===== src/rtl/i2c_pkg.sv =====
// Shared types and constants for the I2C target register file.
//   i2c_state_e  : target FSM state encoding (4 bits)
//   I2C_ACK/NACK : SDA level of the ninth (acknowledge) bit
//   BIT_CNT_W    : width of the per-byte bit counter (counts 0..8)
package i2c_pkg;

    typedef enum logic [3:0] {
        ST_IDLE      = 4'd0,
        ST_ADDR      = 4'd1,
        ST_ADDR_ACK  = 4'd2,
        ST_PTR       = 4'd3,
        ST_PTR_ACK   = 4'd4,
        ST_WDATA     = 4'd5,
        ST_WDATA_ACK = 4'd6,
        ST_RDATA     = 4'd7,
        ST_RDATA_ACK = 4'd8
    } i2c_state_e;

    localparam logic I2C_ACK  = 1'b0;
    localparam logic I2C_NACK = 1'b1;

    localparam int BIT_CNT_W = 4;

    // Counter value meaning "all 8 data bits seen, waiting for the ACK slot".
    localparam logic [BIT_CNT_W-1:0] BIT_ACK_SLOT = 4'd8;
    localparam logic [BIT_CNT_W-1:0] BIT_LAST     = 4'd7;

endpackage


===== src/rtl/i2c_bus_sync.sv =====
// Bus front end: synchronises SCL/SDA into the clk domain, detects SCL edges
// and START/STOP conditions.
//   clk, reset       : system clock, async active-high reset
//   scl_i, sda_i     : raw bus lines
//   scl_rise/fall    : one-clk pulses on synchronised SCL edges
//   sda_s            : synchronised SDA
//   start_det        : SDA 1->0 while SCL high
//   stop_det         : SDA 0->1 while SCL high
module i2c_bus_sync #(
    parameter int SYNC_STAGES = 2
) (
    input  logic clk,
    input  logic reset,
    input  logic scl_i,
    input  logic sda_i,
    output logic scl_rise,
    output logic scl_fall,
    output logic sda_s,
    output logic start_det,
    output logic stop_det
);

    logic [SYNC_STAGES-1:0] scl_sync_q, scl_sync_d;
    logic [SYNC_STAGES-1:0] sda_sync_q, sda_sync_d;
    logic                   scl_prev_q, scl_prev_d;
    logic                   sda_prev_q, sda_prev_d;
    logic                   scl_s;

    assign scl_s = scl_sync_q[SYNC_STAGES-1];
    assign sda_s = sda_sync_q[SYNC_STAGES-1];

    always_comb begin
        scl_sync_d = {scl_sync_q[SYNC_STAGES-2:0], scl_i};
        sda_sync_d = {sda_sync_q[SYNC_STAGES-2:0], sda_i};
        scl_prev_d = scl_s;
        sda_prev_d = sda_s;
    end

    // Reset to the idle-bus level so releasing reset never looks like an edge.
    always_ff @(posedge clk or posedge reset) begin
        if (reset) begin
            scl_sync_q <= '1;
            sda_sync_q <= '1;
            scl_prev_q <= 1'b1;
            sda_prev_q <= 1'b1;
        end else begin
            scl_sync_q <= scl_sync_d;
            sda_sync_q <= sda_sync_d;
            scl_prev_q <= scl_prev_d;
            sda_prev_q <= sda_prev_d;
        end
    end

    assign scl_rise  =  scl_s & ~scl_prev_q;
    assign scl_fall  = ~scl_s &  scl_prev_q;
    // SCL must be high on both samples so an SCL edge coinciding with a data
    // change is never mistaken for a bus condition.
    assign start_det = scl_s & scl_prev_q &  sda_prev_q & ~sda_s;
    assign stop_det  = scl_s & scl_prev_q & ~sda_prev_q &  sda_s;

endmodule


===== src/rtl/i2c_target_regfile.sv =====
// I2C target with a pointer-addressed register file and auto-increment.
//   clk, reset   : system clock (>= 8x SCL), async active-high reset
//   scl_i, sda_i : bus lines; sda_oe=1 pulls SDA low (open drain)
//   host_raddr/host_rdata : combinational host read port
//   wr_evt/wr_addr/wr_data: one-clk strobe per register written from the bus
//   busy         : set after an address-matched ACK, cleared on STOP/NACK/mismatch
//
// state        | meaning
// -------------+-----------------------------------------------------------
// ST_IDLE      | waiting for START
// ST_ADDR      | shifting in address byte, compare on 8th bit
// ST_ADDR_ACK  | driving ACK for our address
// ST_PTR       | shifting in the pointer byte
// ST_PTR_ACK   | driving ACK for the pointer byte
// ST_WDATA     | shifting in a data byte, written on its 8th bit
// ST_WDATA_ACK | driving ACK for a data byte
// ST_RDATA     | shifting out regfile[ptr]
// ST_RDATA_ACK | SDA released, sampling master ACK/NACK
module i2c_target_regfile
    import i2c_pkg::*;
#(
    parameter logic [6:0] DEV_ADDR    = 7'h50,
    parameter int         DEPTH_LOG2  = 4,
    parameter int         SYNC_STAGES = 2
) (
    input  logic                  clk,
    input  logic                  reset,
    input  logic                  scl_i,
    input  logic                  sda_i,
    output logic                  sda_oe,
    input  logic [DEPTH_LOG2-1:0] host_raddr,
    output logic [7:0]            host_rdata,
    output logic                  wr_evt,
    output logic [DEPTH_LOG2-1:0] wr_addr,
    output logic [7:0]            wr_data,
    output logic                  busy
);

    localparam int DEPTH = 2 ** DEPTH_LOG2;

    logic scl_rise, scl_fall, sda_s, start_det, stop_det;

    i2c_bus_sync #(.SYNC_STAGES(SYNC_STAGES)) u_bus_sync (
        .clk       (clk),
        .reset     (reset),
        .scl_i     (scl_i),
        .sda_i     (sda_i),
        .scl_rise  (scl_rise),
        .scl_fall  (scl_fall),
        .sda_s     (sda_s),
        .start_det (start_det),
        .stop_det  (stop_det)
    );

    i2c_state_e            state_q, state_d;
    logic [BIT_CNT_W-1:0]  bit_cnt_q, bit_cnt_d;
    // Seven bits suffice: on receive the 8th bit comes straight from sda_s,
    // on transmit the MSB goes onto the bus at load time.
    logic [6:0]            shift_q, shift_d;
    logic [DEPTH_LOG2-1:0] ptr_q, ptr_d;
    logic                  sda_oe_q, sda_oe_d;
    logic                  busy_q, busy_d;
    logic                  wr_evt_q, wr_evt_d;
    logic [DEPTH_LOG2-1:0] wr_addr_q, wr_addr_d;
    logic [7:0]            wr_data_q, wr_data_d;
    logic [7:0]            mem_q [DEPTH];
    logic [7:0]            mem_d [DEPTH];
    logic [7:0]            byte_in;
    logic [7:0]            rd_byte;

    assign byte_in = {shift_q, sda_s};
    assign rd_byte = mem_q[ptr_q];

    always_comb begin
        state_d   = state_q;
        bit_cnt_d = bit_cnt_q;
        shift_d   = shift_q;
        ptr_d     = ptr_q;
        sda_oe_d  = sda_oe_q;
        busy_d    = busy_q;
        wr_evt_d  = 1'b0;
        wr_addr_d = wr_addr_q;
        wr_data_d = wr_data_q;
        mem_d     = mem_q;

        if (start_det) begin
            // Repeated START keeps ptr so write-pointer/read works.
            state_d   = ST_ADDR;
            bit_cnt_d = '0;
            sda_oe_d  = 1'b0;
        end else if (stop_det) begin
            state_d   = ST_IDLE;
            bit_cnt_d = '0;
            sda_oe_d  = 1'b0;
            busy_d    = 1'b0;
        end else begin
            unique case (state_q)
                ST_IDLE: ;
                ST_ADDR, ST_PTR, ST_WDATA: begin
                    if (scl_rise && bit_cnt_q != BIT_ACK_SLOT) begin
                        shift_d   = byte_in[6:0];
                        bit_cnt_d = bit_cnt_q + BIT_CNT_W'(1);
                        if (bit_cnt_q == BIT_LAST) begin
                            if (state_q == ST_ADDR) begin
                                if (byte_in[7:1] != DEV_ADDR) begin
                                    state_d   = ST_IDLE;
                                    bit_cnt_d = '0;
                                    busy_d    = 1'b0;
                                end
                            end else if (state_q == ST_PTR) begin
                                ptr_d = byte_in[DEPTH_LOG2-1:0];
                            end else begin
                                mem_d[ptr_q] = byte_in;
                                wr_evt_d     = 1'b1;
                                wr_addr_d    = ptr_q;
                                wr_data_d    = byte_in;
                                ptr_d        = ptr_q + DEPTH_LOG2'(1);
                            end
                        end
                    end else if (scl_fall && bit_cnt_q == BIT_ACK_SLOT) begin
                        sda_oe_d  = 1'b1;
                        bit_cnt_d = '0;
                        state_d   = (state_q == ST_ADDR) ? ST_ADDR_ACK :
                                    (state_q == ST_PTR)  ? ST_PTR_ACK  : ST_WDATA_ACK;
                    end
                end
                ST_ADDR_ACK: begin
                    if (scl_fall) begin
                        busy_d    = 1'b1;
                        bit_cnt_d = '0;
                        if (shift_q[0]) begin
                            state_d  = ST_RDATA;
                            shift_d  = rd_byte[6:0];
                            sda_oe_d = ~rd_byte[7];
                        end else begin
                            state_d  = ST_PTR;
                            sda_oe_d = 1'b0;
                        end
                    end
                end
                ST_PTR_ACK, ST_WDATA_ACK: begin
                    if (scl_fall) begin
                        state_d   = ST_WDATA;
                        bit_cnt_d = '0;
                        sda_oe_d  = 1'b0;
                    end
                end
                ST_RDATA: begin
                    if (scl_fall) begin
                        if (bit_cnt_q == BIT_LAST) begin
                            state_d   = ST_RDATA_ACK;
                            bit_cnt_d = '0;
                            sda_oe_d  = 1'b0;
                            ptr_d     = ptr_q + DEPTH_LOG2'(1);
                        end else begin
                            sda_oe_d  = ~shift_q[6];
                            shift_d   = {shift_q[5:0], 1'b1};
                            bit_cnt_d = bit_cnt_q + BIT_CNT_W'(1);
                        end
                    end
                end
                ST_RDATA_ACK: begin
                    if (scl_rise && bit_cnt_q != BIT_ACK_SLOT) begin
                        if (sda_s == I2C_ACK) begin
                            bit_cnt_d = BIT_ACK_SLOT;
                        end else begin
                            state_d   = ST_IDLE;
                            bit_cnt_d = '0;
                            busy_d    = 1'b0;
                        end
                    end else if (scl_fall && bit_cnt_q == BIT_ACK_SLOT) begin
                        state_d   = ST_RDATA;
                        bit_cnt_d = '0;
                        shift_d   = rd_byte[6:0];
                        sda_oe_d  = ~rd_byte[7];
                    end
                end
                default: begin
                    state_d   = ST_IDLE;
                    bit_cnt_d = '0;
                    sda_oe_d  = 1'b0;
                    busy_d    = 1'b0;
                end
            endcase
        end
    end

    always_ff @(posedge clk or posedge reset) begin
        if (reset) begin
            state_q   <= ST_IDLE;
            bit_cnt_q <= '0;
            shift_q   <= '0;
            ptr_q     <= '0;
            sda_oe_q  <= 1'b0;
            busy_q    <= 1'b0;
            wr_evt_q  <= 1'b0;
            wr_addr_q <= '0;
            wr_data_q <= '0;
            for (int i = 0; i < DEPTH; i++) begin
                mem_q[i] <= '0;
            end
        end else begin
            state_q   <= state_d;
            bit_cnt_q <= bit_cnt_d;
            shift_q   <= shift_d;
            ptr_q     <= ptr_d;
            sda_oe_q  <= sda_oe_d;
            busy_q    <= busy_d;
            wr_evt_q  <= wr_evt_d;
            wr_addr_q <= wr_addr_d;
            wr_data_q <= wr_data_d;
            mem_q     <= mem_d;
        end
    end

    assign sda_oe     = sda_oe_q;
    assign busy       = busy_q;
    assign wr_evt     = wr_evt_q;
    assign wr_addr    = wr_addr_q;
    assign wr_data    = wr_data_q;
    assign host_rdata = mem_q[host_raddr];

endmodule


===== config.mk =====
export PLATFORM = ihp-sg13g2
export DESIGN_NAME = i2c_target_regfile
export DESIGN_NICKNAME = d
export VERILOG_FILES = /design/src/rtl/i2c_pkg.sv /design/src/rtl/i2c_bus_sync.sv /design/src/rtl/i2c_target_regfile.sv
export SDC_FILE = /design/constraint.sdc
export NUM_CORES = 1
export LEC_CHECK = 0
export ABC_AREA = 1
export BUFFER_PORTS_ARGS = -buffer_cell sg13g2_buf_2
export CAP_MARGIN = 20
export CORE_MARGIN = 35
export CORE_UTILIZATION = 40
export CTS_CLUSTER_SIZE = 5
export DETAILED_ROUTE_END_ITERATION = 12
export GPL_ROUTABILITY_DRIVEN = 0
export PLACE_DENSITY = 0.58
export SLEW_MARGIN = 20
export SYNTH_ARGS = -nofsm -noshare
export SYNTH_HDL_FRONTEND = slang
export SYNTH_SLANG_ARGS = --single-unit

===== constraint.sdc =====
create_clock -name clk -period 4 [get_ports clk]
set_input_delay 0 -clock clk [delete_from_list [all_inputs] [get_ports clk]]
set_output_delay 0 -clock clk [all_outputs]
set_load 0.01 [all_outputs]

==> impl_metrics.csv, run 1 <==
group,metric,value,unit
status,outcome,"finished, violations left",
status,violations,"max-fanout violations",
critical_path,nature_of_the_critical_path_startpoint,"flop",
clock_network,clock_path_buffers,3,
yosys,post-synth-top-area-fraction,46.6,%
yosys,syn_nets,1315,
critical_path,cp-startpoint,"ptr_q[0]",
timing,max-slew-margin-rel,77.2,%
yosys,netlist_area,17700,um2
layout,multi_input_area,8110,um2
critical_path,critical_path.endpoint_type,"flop",
route,route.metal3.wl,20100,um
critical_path,timing.rr.start,"ptr_q[0]",
clock_network,clk_pin_slew,0.03,ns
yosys,synth_most_common_cell,"sg13g2_nand2_1",
floorplanning,fp.dieH,280,um
floorplanning,design.core.area,42800,um2
clock_network,cts_root_cell,"sg13g2_buf_8",
clock_network,cts_tree,"built",
route,topRoutingLayerUsed,"Metal5",
floorplanning,area_enclosed_by_the_die_boundary,78500,um2
clock_network,cts_hold_repair.buffers,2,
timing,skew,0.00784,ns
floorplanning,fp-row-count,54,
timing,worst_pin_slew,0.571,ns
clock_network,post_cts_resized,0,
layout,fin_nets,1452,
timing,min_period_over_period,51.5,%
layout,flow.area_growth_from_synthesis,11.1,%
power,p_comb_share,12.5,%
layout,num-fill-cells,2645,
clock_network,worstSkewPairLatency,0.38,ns
global_routing,total_global_routing_track_utilization,7.13,%
route,wl_final,42300,um
yosys,yosysTopAreaCell,"sg13g2_dfrbpq_1",
timing,drv_fanout,1,
clock_network,cts_h_tree_depth,5,
route,dr_total_vias,9093,
placed_design,detailed_placement_wirelength_estimate,32400,um
critical_path,crit_path_max_fanout,8,
placed_design,io_buffer_count,30,
yosys,yosysWarningCount,1,
power,netSwitchingFraction,22.2,%
layout,antenna-diode-count,0,
yosys,synth_cells,1307,
timing,rsz0062_at_grt,"no",
power,p_clk_share,37.3,%
layout,layout.area.seq,8230,um2
power,total_power,4.78,mW
timing,final-setup-viol-count,0,
timing,final_hold_viol_count,0,
power,max-vdd-ir-drop,4370,uV
timing,final.hold.worst_slack,0.0253,ns
route,route.layer.metal2.wl,20900,um
route,drt_first_iter_violations,516,
yosys,synth.top_cells.by_count,"sg13g2_nand2_1, sg13g2_o21ai_1, sg13g2_dfrbpq_1",
critical_path,path_class,"reg -> reg",
route,drt_pre_antenna_iters,4,
hold_path,hold_path.class,"in -> async",
route,drt-vias-per-instance,6.27,
power,power.internal,3.72,mW
route,ant_nets,0,
power,power_switching,1.06,mW
global_routing,antenna_found_initial,0,
timing,slew_viol_final,0,
floorplanning,start_util,41.3,%
yosys,synth.top_cells.by_area,"sg13g2_dfrbpq_1, sg13g2_nand2_1, sg13g2_o21ai_1",
route,route.detailed.drc,0,
critical_path,worst_ep_required_time,4.25,ns
power,share_seq_of_total_power,50.2,%
clock_network,cts_sinks,168,
power,power_per_cell_area,243,nW/um2
floorplanning,num_io_pins,31,
global_routing,grt_overflow_total,0,
floorplanning,floorplan.tapcells,0,
yosys,postSynthRegisterBits,168,
floorplanning,die_x,280,um
route,metal4_length,1260,um
critical_path,cp.arrival,2.31,ns
clock_network,cts_made_buffers,49,
critical_path,setup.reg_to_reg.worst_slack,1.94,ns
layout,layout-drive-gt1-share,8.14,%
yosys,synthDistinctLibCells,25,
global_routing,number_of_global_route_vias_before_repair,9055,
timing,maxClockFrequency,486,MHz
yosys,synth_ff_type,"sg13g2_dfrbpq_1",
timing,period_needed,2.06,ns
clock_network,post-cts-setup-buffers,0,
power,p_leak,1530,nW
global_routing,first_pass_grt_wire_length,64000,um
route,wl_per_cell,29.2,um
yosys,yosysSeqAreaShare,46.6,%
job,maxCapViolations,0,
yosys,avgSynthCellArea,13.5,um2
global_routing,pin_count_of_the_biggest_net_entering_global_routing,17,
timing,setup_tns,0,ns
critical path, cell delays in order, from the launching register on:
cell,delay [ns]
sg13g2_dfrbpq_1,0.28
sg13g2_inv_2,0.10
sg13g2_nor2_1,0.45
sg13g2_buf_1,0.28
sg13g2_buf_1,0.24
sg13g2_nand2_1,0.09
sg13g2_nand2_1,0.06
sg13g2_nor2_1,0.04
sg13g2_nor2_1,0.05
sg13g2_nor2_1,0.04
sg13g2_nand2_1,0.08
sg13g2_nand2_1,0.08
sg13g2_nor2b_1,0.08
sg13g2_nor2b_1,0.05
through the flow:
step,util [%],worst slack (ns),instance area [um2],instances
6_report,45.8,1.94,19600,1450
3_3_place_gp,42.1,1.95,18000,1391
2_1_floorplan,-,0.936,17700,1307
4_1_cts,45.8,1.99,19600,1450
5_1_grt,45.8,1.81,19600,1450
3_5_place_dp,42.1,1.98,18000,1391
path summary, 6_finish.rpt:
path | endpoint | depth (start not counted)
worst max-delay path | shift_q[2] | 13
worst min-delay path | wr_addr[0] | 2
worst max register to register | shift_q[2] | 13
worst min register to register | u_bus_sync.sda_sync_q[1] | 0
max in group asynchronous | mem_q[22] | 6
min in group clk | u_bus_sync.sda_sync_q[0] | 3
registers in the layout, indices dropped and copies added (netlist names), 2 cells and up:
register               flops
shift_q                    7
state_q                    4
wr_data                    8
u_bus_sync.sda_sync_q      2
ptr_q                      4
wr_addr                    4
mem_q                    128
u_bus_sync.scl_sync_q      2
bit_cnt_q                  4
area by class of cell:
cell class              instances  share of cell area (%)
clock buffers                  49                    7.66
clock inverters                 8                   0.222
inverters                      77                    2.24
multi-input cells             979                    41.3
flip-flops and latches        168                    41.9
repair buffers                169                    6.62
cell families (layout without fill, tap and decap cells):
logic type      count (synthesis)  in the layout  share of synthesized area [%]
buf+inv                       160            303                           7.52
compound gates                266            266                           13.9
flops                         168            168                           46.6
simple gates                  713            713                           32.0
per-layer routing:
layer   global-route usage [%]  up-vias
Metal1                       -     4668
Metal2                    16.5     4231
Metal3                    12.4      188
Metal4                  0.0493        6
Metal5                       0        -
power groups by stage:
stage,registers (mW),clock network (mW),logic [mW]
after detailed placement,2.42,0,0.591
final,2.40,1.78,0.597
after floorplan,2.42,0,0.420
after CTS,2.40,1.79,0.596
after global placement,2.42,0,0.596
after global routing,2.41,1.87,0.666
layout by cell type, fill, tap and decap left out, drive strengths merged:
| cell type | instances |
|---|---|
| nor4 | 1 |
| nor2b | 16 |
| nand4 | 5 |
| nand2b | 33 |
| buf | 216 |
| nand3b | 2 |
| nor2 | 123 |
| inv | 85 |
| dlygate4sd3 | 2 |
| nand2 | 406 |
| nand3 | 113 |
| a21oi | 45 |
| nor3 | 7 |
| a21o | 1 |
| and2 | 7 |
| dfrbpq | 168 |
| a22oi | 18 |
| o21ai | 202 |
(Power assumes the default switching activity.)
==> run 2, diff against run 1 <==
--- a/config.mk
+++ b/config.mk
@@ -13,7 +13,7 @@
 export CTS_CLUSTER_SIZE = 5
 export DETAILED_ROUTE_END_ITERATION = 12
 export GPL_ROUTABILITY_DRIVEN = 0
-export PLACE_DENSITY = 0.58
+export PLACE_DENSITY = 0.6
 export SLEW_MARGIN = 20
 export SYNTH_ARGS = -nofsm -noshare
 export SYNTH_HDL_FRONTEND = slang
==> constraint.sdc (replaced) <==
create_clock -name clk -period 1.7 [get_ports clk]
set_input_delay 0 -clock clk [delete_from_list [all_inputs] [get_ports clk]]
set_output_delay 0 -clock clk [all_outputs]
set_load 0.01 [all_outputs]
==> impl_metrics.csv, run 2 (same netlist as run 1, synthesis figures left out) <==
group,metric,value,unit
status,outcome,"finished, violations left",
status,violations,"max-fanout violations",
clock_network,clock_path_buffers,3,
global_routing,first_pass_grt_wire_length,63600,um
layout,largest-register,"mem_q",
clock_network,clk_pin_slew,0.03,ns
timing,final-setup-viol-count,0,
floorplanning,floorplan.tapcells,0,
layout,layout.cells.most_common_list,"sg13g2_nand2_1, sg13g2_o21ai_1, sg13g2_dfrbpq_1, sg13g2_buf_1, sg13g2_nor2_1",
route,drt_pre_antenna_iters,5,
route,route.layer.metal2.wl,20500,um
timing,final_hold_viol_count,0,
critical_path,crit_path_frequent_cell,"sg13g2_nand2_2",
floorplanning,design.core.area,42800,um2
clock_network,cts_sinks,168,
critical_path,cpMaxStageDelayCell,"sg13g2_dfrbpq_1",
timing,max-slew-margin-rel,84.4,%
hold_path,hold_path_startpoint,"sda_i",
timing,skew,0.00735,ns
critical_path,nature_of_the_critical_path_startpoint,"flop",
floorplanning,num_io_pins,31,
placed_design,placed_cells_incl_taps,1418,
route,drt-vias-per-instance,6.36,
clock_network,cts_root_cell,"sg13g2_buf_8",
hold_path,min_delay_worst_endpoint,"u_bus_sync.sda_sync_q[0]",
critical_path,max_incr_delay_on_cp,0.24,ns
route,route.metal3.wl,19600,um
floorplanning,die_x,280,um
placed_design,detailed_placement_wirelength_estimate,31700,um
layout,antenna-diode-count,0,
job,maxCapViolations,0,
critical_path,r2r.worst_path.cells,13,
timing,slew_viol_final,0,
timing,min_period_over_period,91.6,%
route,wl_final,41800,um
global_routing,grt_overflow_total,0,
global_routing,pin_count_of_the_biggest_net_entering_global_routing,17,
hold_path,hold-path-cell-count,3,
clock_network,worstSkewPairLatency,0.37,ns
route,drt_first_iter_violations,524,
route,dr_total_vias,9412,
hold_path,hold_path.class,"in -> reg",
layout,final-instance-count-excl-fill,1481,
critical_path,worst_ep_required_time,1.94,ns
critical_path,crit_path_max_fanout,8,
critical_path,timing.rr.start,"state_q[0]",
timing,setup_tns,0,ns
floorplanning,start_util,41.3,%
floorplanning,area_enclosed_by_the_die_boundary,78500,um2
layout,commonest_non_fill_non_tap_cell_in_the_layout,"sg13g2_nand2_1",
critical_path,critical_path.endpoint_type,"flop",
timing,maxClockFrequency,642,MHz
global_routing,number_of_global_route_vias_before_repair,9234,
route,route.detailed.drc,0,
timing,drv_fanout,1,
clock_network,cts_tree,"built",
layout,largest_register_ffs,128,
critical_path,cp.arrival,1.80,ns
clock_network,cts_h_tree_depth,5,
layout,layout-drive-gt1-share,9.79,%
route,wl_per_cell,28.2,um
global_routing,antenna_found_initial,0,
timing,period_needed,1.56,ns
critical_path,worstPathCellList,"inv_2, nor2_1, nand2_2, nor3_2, nand2_2, buf_4, inv_4, nand2_2, nor2b_1, buf_8, buf_1, nand2_1, o21ai_1",
power,power_per_cell_area,563,nW/um2
critical_path,setup.reg_to_reg.worst_slack,0.14,ns
route,metal4_length,1650,um
route,ant_nets,0,
power,max-vdd-ir-drop,9490,uV
critical_path,crit-reg2reg-capture,"mem_q[6]",
clock_network,cts_made_buffers,49,
global_routing,total_global_routing_track_utilization,6.98,%
floorplanning,fp.dieH,280,um
power,p_leak,1520,nW
layout,flow.area_growth_from_synthesis,13.1,%
floorplanning,fp-row-count,54,
critical_path,path_class,"reg -> reg",
timing,worst_pin_slew,0.392,ns
layout,fin_nets,1483,
placed_design,io_buffer_count,30,
timing,rsz0062_at_grt,"no",
## run 2: cell count changes in the layout (fill, tap and decap cells not counted)
cell and change:
sg13g2_dlygate4sd3_1 +1, sg13g2_buf_1 +4, sg13g2_buf_2 +19, sg13g2_buf_4 +4, sg13g2_inv_2 +1, sg13g2_buf_8 +3
sg13g2_inv_1 -1
## run 2: how the worst max path moves through the flow
stage,to,cells past startpoint,slack [ns],from
2_1_floorplan,bit_cnt_q[0],1,0.04,reset
3_3_place_gp,mem_q[5],12,0.12,bit_cnt_q[1]
3_5_place_dp,mem_q[127],9,0.1,bit_cnt_q[1]
4_1_cts,mem_q[6],12,0.07,bit_cnt_q[1]
5_1_grt,mem_q[4],13,0.004,state_q[0]
6_report,mem_q[6],13,0.14,state_q[0]
## run 2: area by class of cell
type / instances / area [um2]
sequential: 168 / 8230
timing repair buffer: 200 / 1650
fill: 2622 / 22800
multi-input combinational: 979 / 8110
clock buffer: 49 / 1500
inverter: 77 / 441
clock inverter: 8 / 43.5
## run 2: routing by layer
metal / track usage [%] / vias to the layer above / share of wire [%]
Metal5: 0 / - / 0.017
Metal4: 0.115 / 2 / 3.9
Metal3: 11.8 / 255 / 47
Metal2: 16.4 / 4434 / 49
Metal1: - / 4721 / -
## run 2: metrics by stage
stage	setup slack, ns	util [%]	power (mW)	cell area (um2)	hold WS, ns
floorplan	0.0377	-	6.65	17700	0.0508
global route	0.00389	46.7	11.6	20000	0.0685
detailed placement	0.0966	42.8	7.10	18300	0.109
finish	0.143	46.7	11.2	20000	0.0925
global placement	0.125	42.8	7.09	18300	0.109
CTS	0.0727	46.6	11.3	19900	0.0635
## run 2: what timing repair did
action                     CTS  global route
hold endpoints to repair     3             0
gates resized for setup      0             1
hold buffers                 3             0
setup endpoints to repair    0            65
setup buffers                0             3
## run 2: critical path, delay by kind of cell, from the launching register on
family / cells / cell delay [ns]
AO/OA/AOI/OAI: 1 / 0.04
buffers and inverters: 5 / 0.44
flip-flops: 1 / 0.24
AND/OR/NAND/NOR: 7 / 0.70
## run 2: where the power goes
part | switching [mW] | total [mW] | internal (mW)
logic | 1.01 | 1.43 | 0.413
registers | 0.0885 | 5.64 | 5.55
clock network | 1.37 | 4.17 | 2.81
==> run 3, diff against run 2 <==
--- a/config.mk
+++ b/config.mk
@@ -17,4 +17,5 @@
 export SLEW_MARGIN = 20
 export SYNTH_ARGS = -nofsm -noshare
 export SYNTH_HDL_FRONTEND = slang
+export SYNTH_HIERARCHICAL = 1
 export SYNTH_SLANG_ARGS = --single-unit
==> impl_metrics.csv, run 3 <==
group,metric,value,unit
status,outcome,"finished, violations left",
status,violations,"max-fanout violations",
route,dr_total_vias,10631,
route,wl_per_cell,29.7,um
route,drt_first_iter_violations,628,
critical_path,nature_of_the_critical_path_startpoint,"flop",
timing,skew,0.0131,ns
yosys,synth_cells,1451,
route,ant_nets,0,
power,netSwitchingFraction,22.1,%
critical_path,critical_path.endpoint_type,"flop",
power,share_seq_of_total_power,50.5,%
global_routing,number_of_global_route_vias_before_repair,10676,
critical_path,cp.buffers_inverters,2,
layout,multi_input_area,8880,um2
global_routing,total_global_routing_track_utilization,7.88,%
yosys,avgSynthCellArea,12.9,um2
critical_path,worst_path_dominant_cell_family,"simple AND/OR/NAND/NOR gates",
global_routing,pin_count_of_the_biggest_net_entering_global_routing,17,
critical_path,worst_ep_required_time,1.95,ns
power,max-vdd-ir-drop,16900,uV
power,p_comb_share,12.0,%
timing,final_hold_viol_count,0,
timing,slew_viol_final,0,
floorplanning,start_util,41.0,%
timing,rsz0062_at_grt,"yes",
timing,drv_fanout,1,
timing,period_needed,1.60,ns
timing,max-slew-margin-rel,88.9,%
layout,largest_register_ffs,128,
yosys,synthDistinctLibCells,25,
yosys,yosysWarningCount,4,
layout,fin_nets,1656,
global_routing,grt_overflow_total,0,
route,drt_pre_antenna_iters,5,
power,power_per_cell_area,523,nW/um2
floorplanning,fp.dieH,287,um
clock_network,clk_pin_slew,0.03,ns
layout,commonest_non_fill_non_tap_cell_in_the_layout,"sg13g2_nand2_1",
hold_path,hold_path.class,"in -> reg",
layout,layout-drive-gt1-share,9.25,%
power,power.internal,8.72,mW
yosys,synth.top_cells.by_area,"sg13g2_dfrbpq_1, sg13g2_nand2_1, sg13g2_nand3_1",
layout,flow.area_growth_from_synthesis,14.0,%
critical_path,cp.arrival,1.85,ns
power,p_leak,1610,nW
floorplanning,area_enclosed_by_the_die_boundary,82200,um2
timing,final-setup-viol-count,0,
clock_network,cts_h_tree_depth,5,
yosys,synth.top_cells.by_count,"sg13g2_nand2_1, sg13g2_dfrbpq_1, sg13g2_nand3_1",
clock_network,cts_root_cell,"sg13g2_buf_8",
clock_network,cts_tree,"built",
layout,layout.area.seq,8230,um2
timing,setup_tns,0,ns
critical_path,worstPathCellList,"inv_1, nand2_1, buf_2, o21ai_1, nor2_1, nor2_1, nor2_1, a21oi_1, nor2_1, nor2b_1",
yosys,syn_nets,1459,
critical_path,cpMaxStageDelayCell,"sg13g2_nand2_1",
route,wl_final,49200,um
floorplanning,fp-row-count,56,
yosys,post-synth-top-area-fraction,43.8,%
yosys,synth_ff_type,"sg13g2_dfrbpq_1",
global_routing,antenna_found_initial,0,
layout,largest-register,"mem_q",
clock_network,clock_path_buffers,3,
timing,final_critical_path_setup_slack,0.101,ns
timing,worst_pin_slew,0.279,ns
critical_path,setup.reg_to_reg.worst_slack,0.10,ns
yosys,yosysSeqAreaShare,43.8,%
layout,final_util,46.7,%
clock_network,worstSkewPairLatency,0.38,ns
clock_network,cts_sinks,168,
floorplanning,die_x,287,um
timing,maxClockFrequency,626,MHz
clock_network,cts_made_buffers,49,
yosys,synth_most_common_cell,"sg13g2_nand2_1",
power,power_switching,2.48,mW
timing,min_period_over_period,94.0,%
route,route.detailed.drc,0,
route,drt-vias-per-instance,6.43,
floorplanning,floorplan.tapcells,0,
yosys,yosysTopAreaCell,"sg13g2_dfrbpq_1",
global_routing,first_pass_grt_wire_length,74800,um
placed_design,io_buffer_count,30,
critical_path,max_incr_delay_on_cp,0.27,ns
critical_path,crit_path_max_fanout,8,
power,p_clk_share,37.5,%
layout,antenna-diode-count,0,
floorplanning,num_io_pins,31,
yosys,netlist_area,18800,um2
placed_design,detailedPlace.worstSlack,0.103,ns
critical_path,crit_path_frequent_cell,"sg13g2_nor2_1",
floorplanning,design.core.area,45800,um2
yosys,postSynthRegisterBits,168,
critical_path,path_class,"reg -> reg",
placed_design,detailed_placement_wirelength_estimate,37800,um
job,maxCapViolations,0,
layout,num-fill-cells,2878,
layout,layout.cells.most_common_list,"sg13g2_nand2_1, sg13g2_buf_1, sg13g2_dfrbpq_1, sg13g2_nand3_1, sg13g2_nor2_1",
[run 3: stage by stage]
step                cell area [um2]  power [mW]  instances  hold slack [ns]
finish                        21400        11.2       1654           0.0971
global route                  21400        11.6       1654           0.0874
CTS                           21400        11.2       1653           0.0722
detailed placement            19800        7.02       1593            0.113
global placement              19800        7.02       1593            0.114
floorplan                     18800        6.55       1451           0.0508
[run 3: final timing paths]
kind / depth (start not counted) / endpoint / startpoint
max: 10 / shift_q[5] / ptr_q[0]
min: 3 / u_bus_sync/scl_sync_q[0] / scl_i
max reg2reg: 10 / shift_q[5] / ptr_q[0]
min reg2reg: 0 / u_bus_sync/sda_sync_q[1] / u_bus_sync/sda_sync_q[0]
max in group asynchronous: 6 / mem_q[106] / reset
min in group asynchronous: 3 / u_bus_sync/scl_sync_q[1] / reset
[run 3: final cells by class]
cell class,count,share of cell area [%]
multi-input cells,1061,41.5
flip-flops and latches,168,38.4
repair buffers,262,10.1
clock buffers,49,7.03
inverters,106,2.81
clock inverters,8,0.203
[run 3: cells by family after synthesis]
group / share of synthesized area, %
flip-flops: 43.8
AND/OR/NAND/NOR: 38.3
AO/OA/AOI/OAI: 8.82
buffers and inverters: 8.96
multiplexers: 0.0966
[run 3: repair_timing]
action / CTS / global route
setup buffers: 0 / 1
hold buffers: 3 / 0
gates resized for setup: 0 / 12
endpoints found under the hold margin: 9 / 0
endpoints found under the setup margin: 0 / 43
[run 3: layer usage]
layer,global-route usage (%),wire [um]
Metal4,0.161,2210
Metal3,14.1,24300
Metal2,17.5,22600
Metal5,0,26
[run 3: power groups by stage]
stage               combinational [mW]  sequential [mW]  clock [mW]
finish                            1.34             5.66        4.20
global route                      1.50             5.67        4.40
CTS                               1.33             5.65        4.20
detailed placement                1.32             5.70           0
global placement                  1.32             5.70           0
floorplan                        0.926             5.62           0
[run 3: worst reg2reg max path, stage by stage, from the launching register on]
cell             delay [ns]
sg13g2_dfrbpq_1        0.24
sg13g2_inv_1           0.13
sg13g2_nand2_1         0.27
sg13g2_buf_2           0.22
sg13g2_o21ai_1         0.11
sg13g2_nor2_1          0.08
sg13g2_nor2_1          0.10
sg13g2_nor2_1          0.06
sg13g2_a21oi_1         0.13
sg13g2_nor2_1          0.08
sg13g2_nor2b_1         0.05
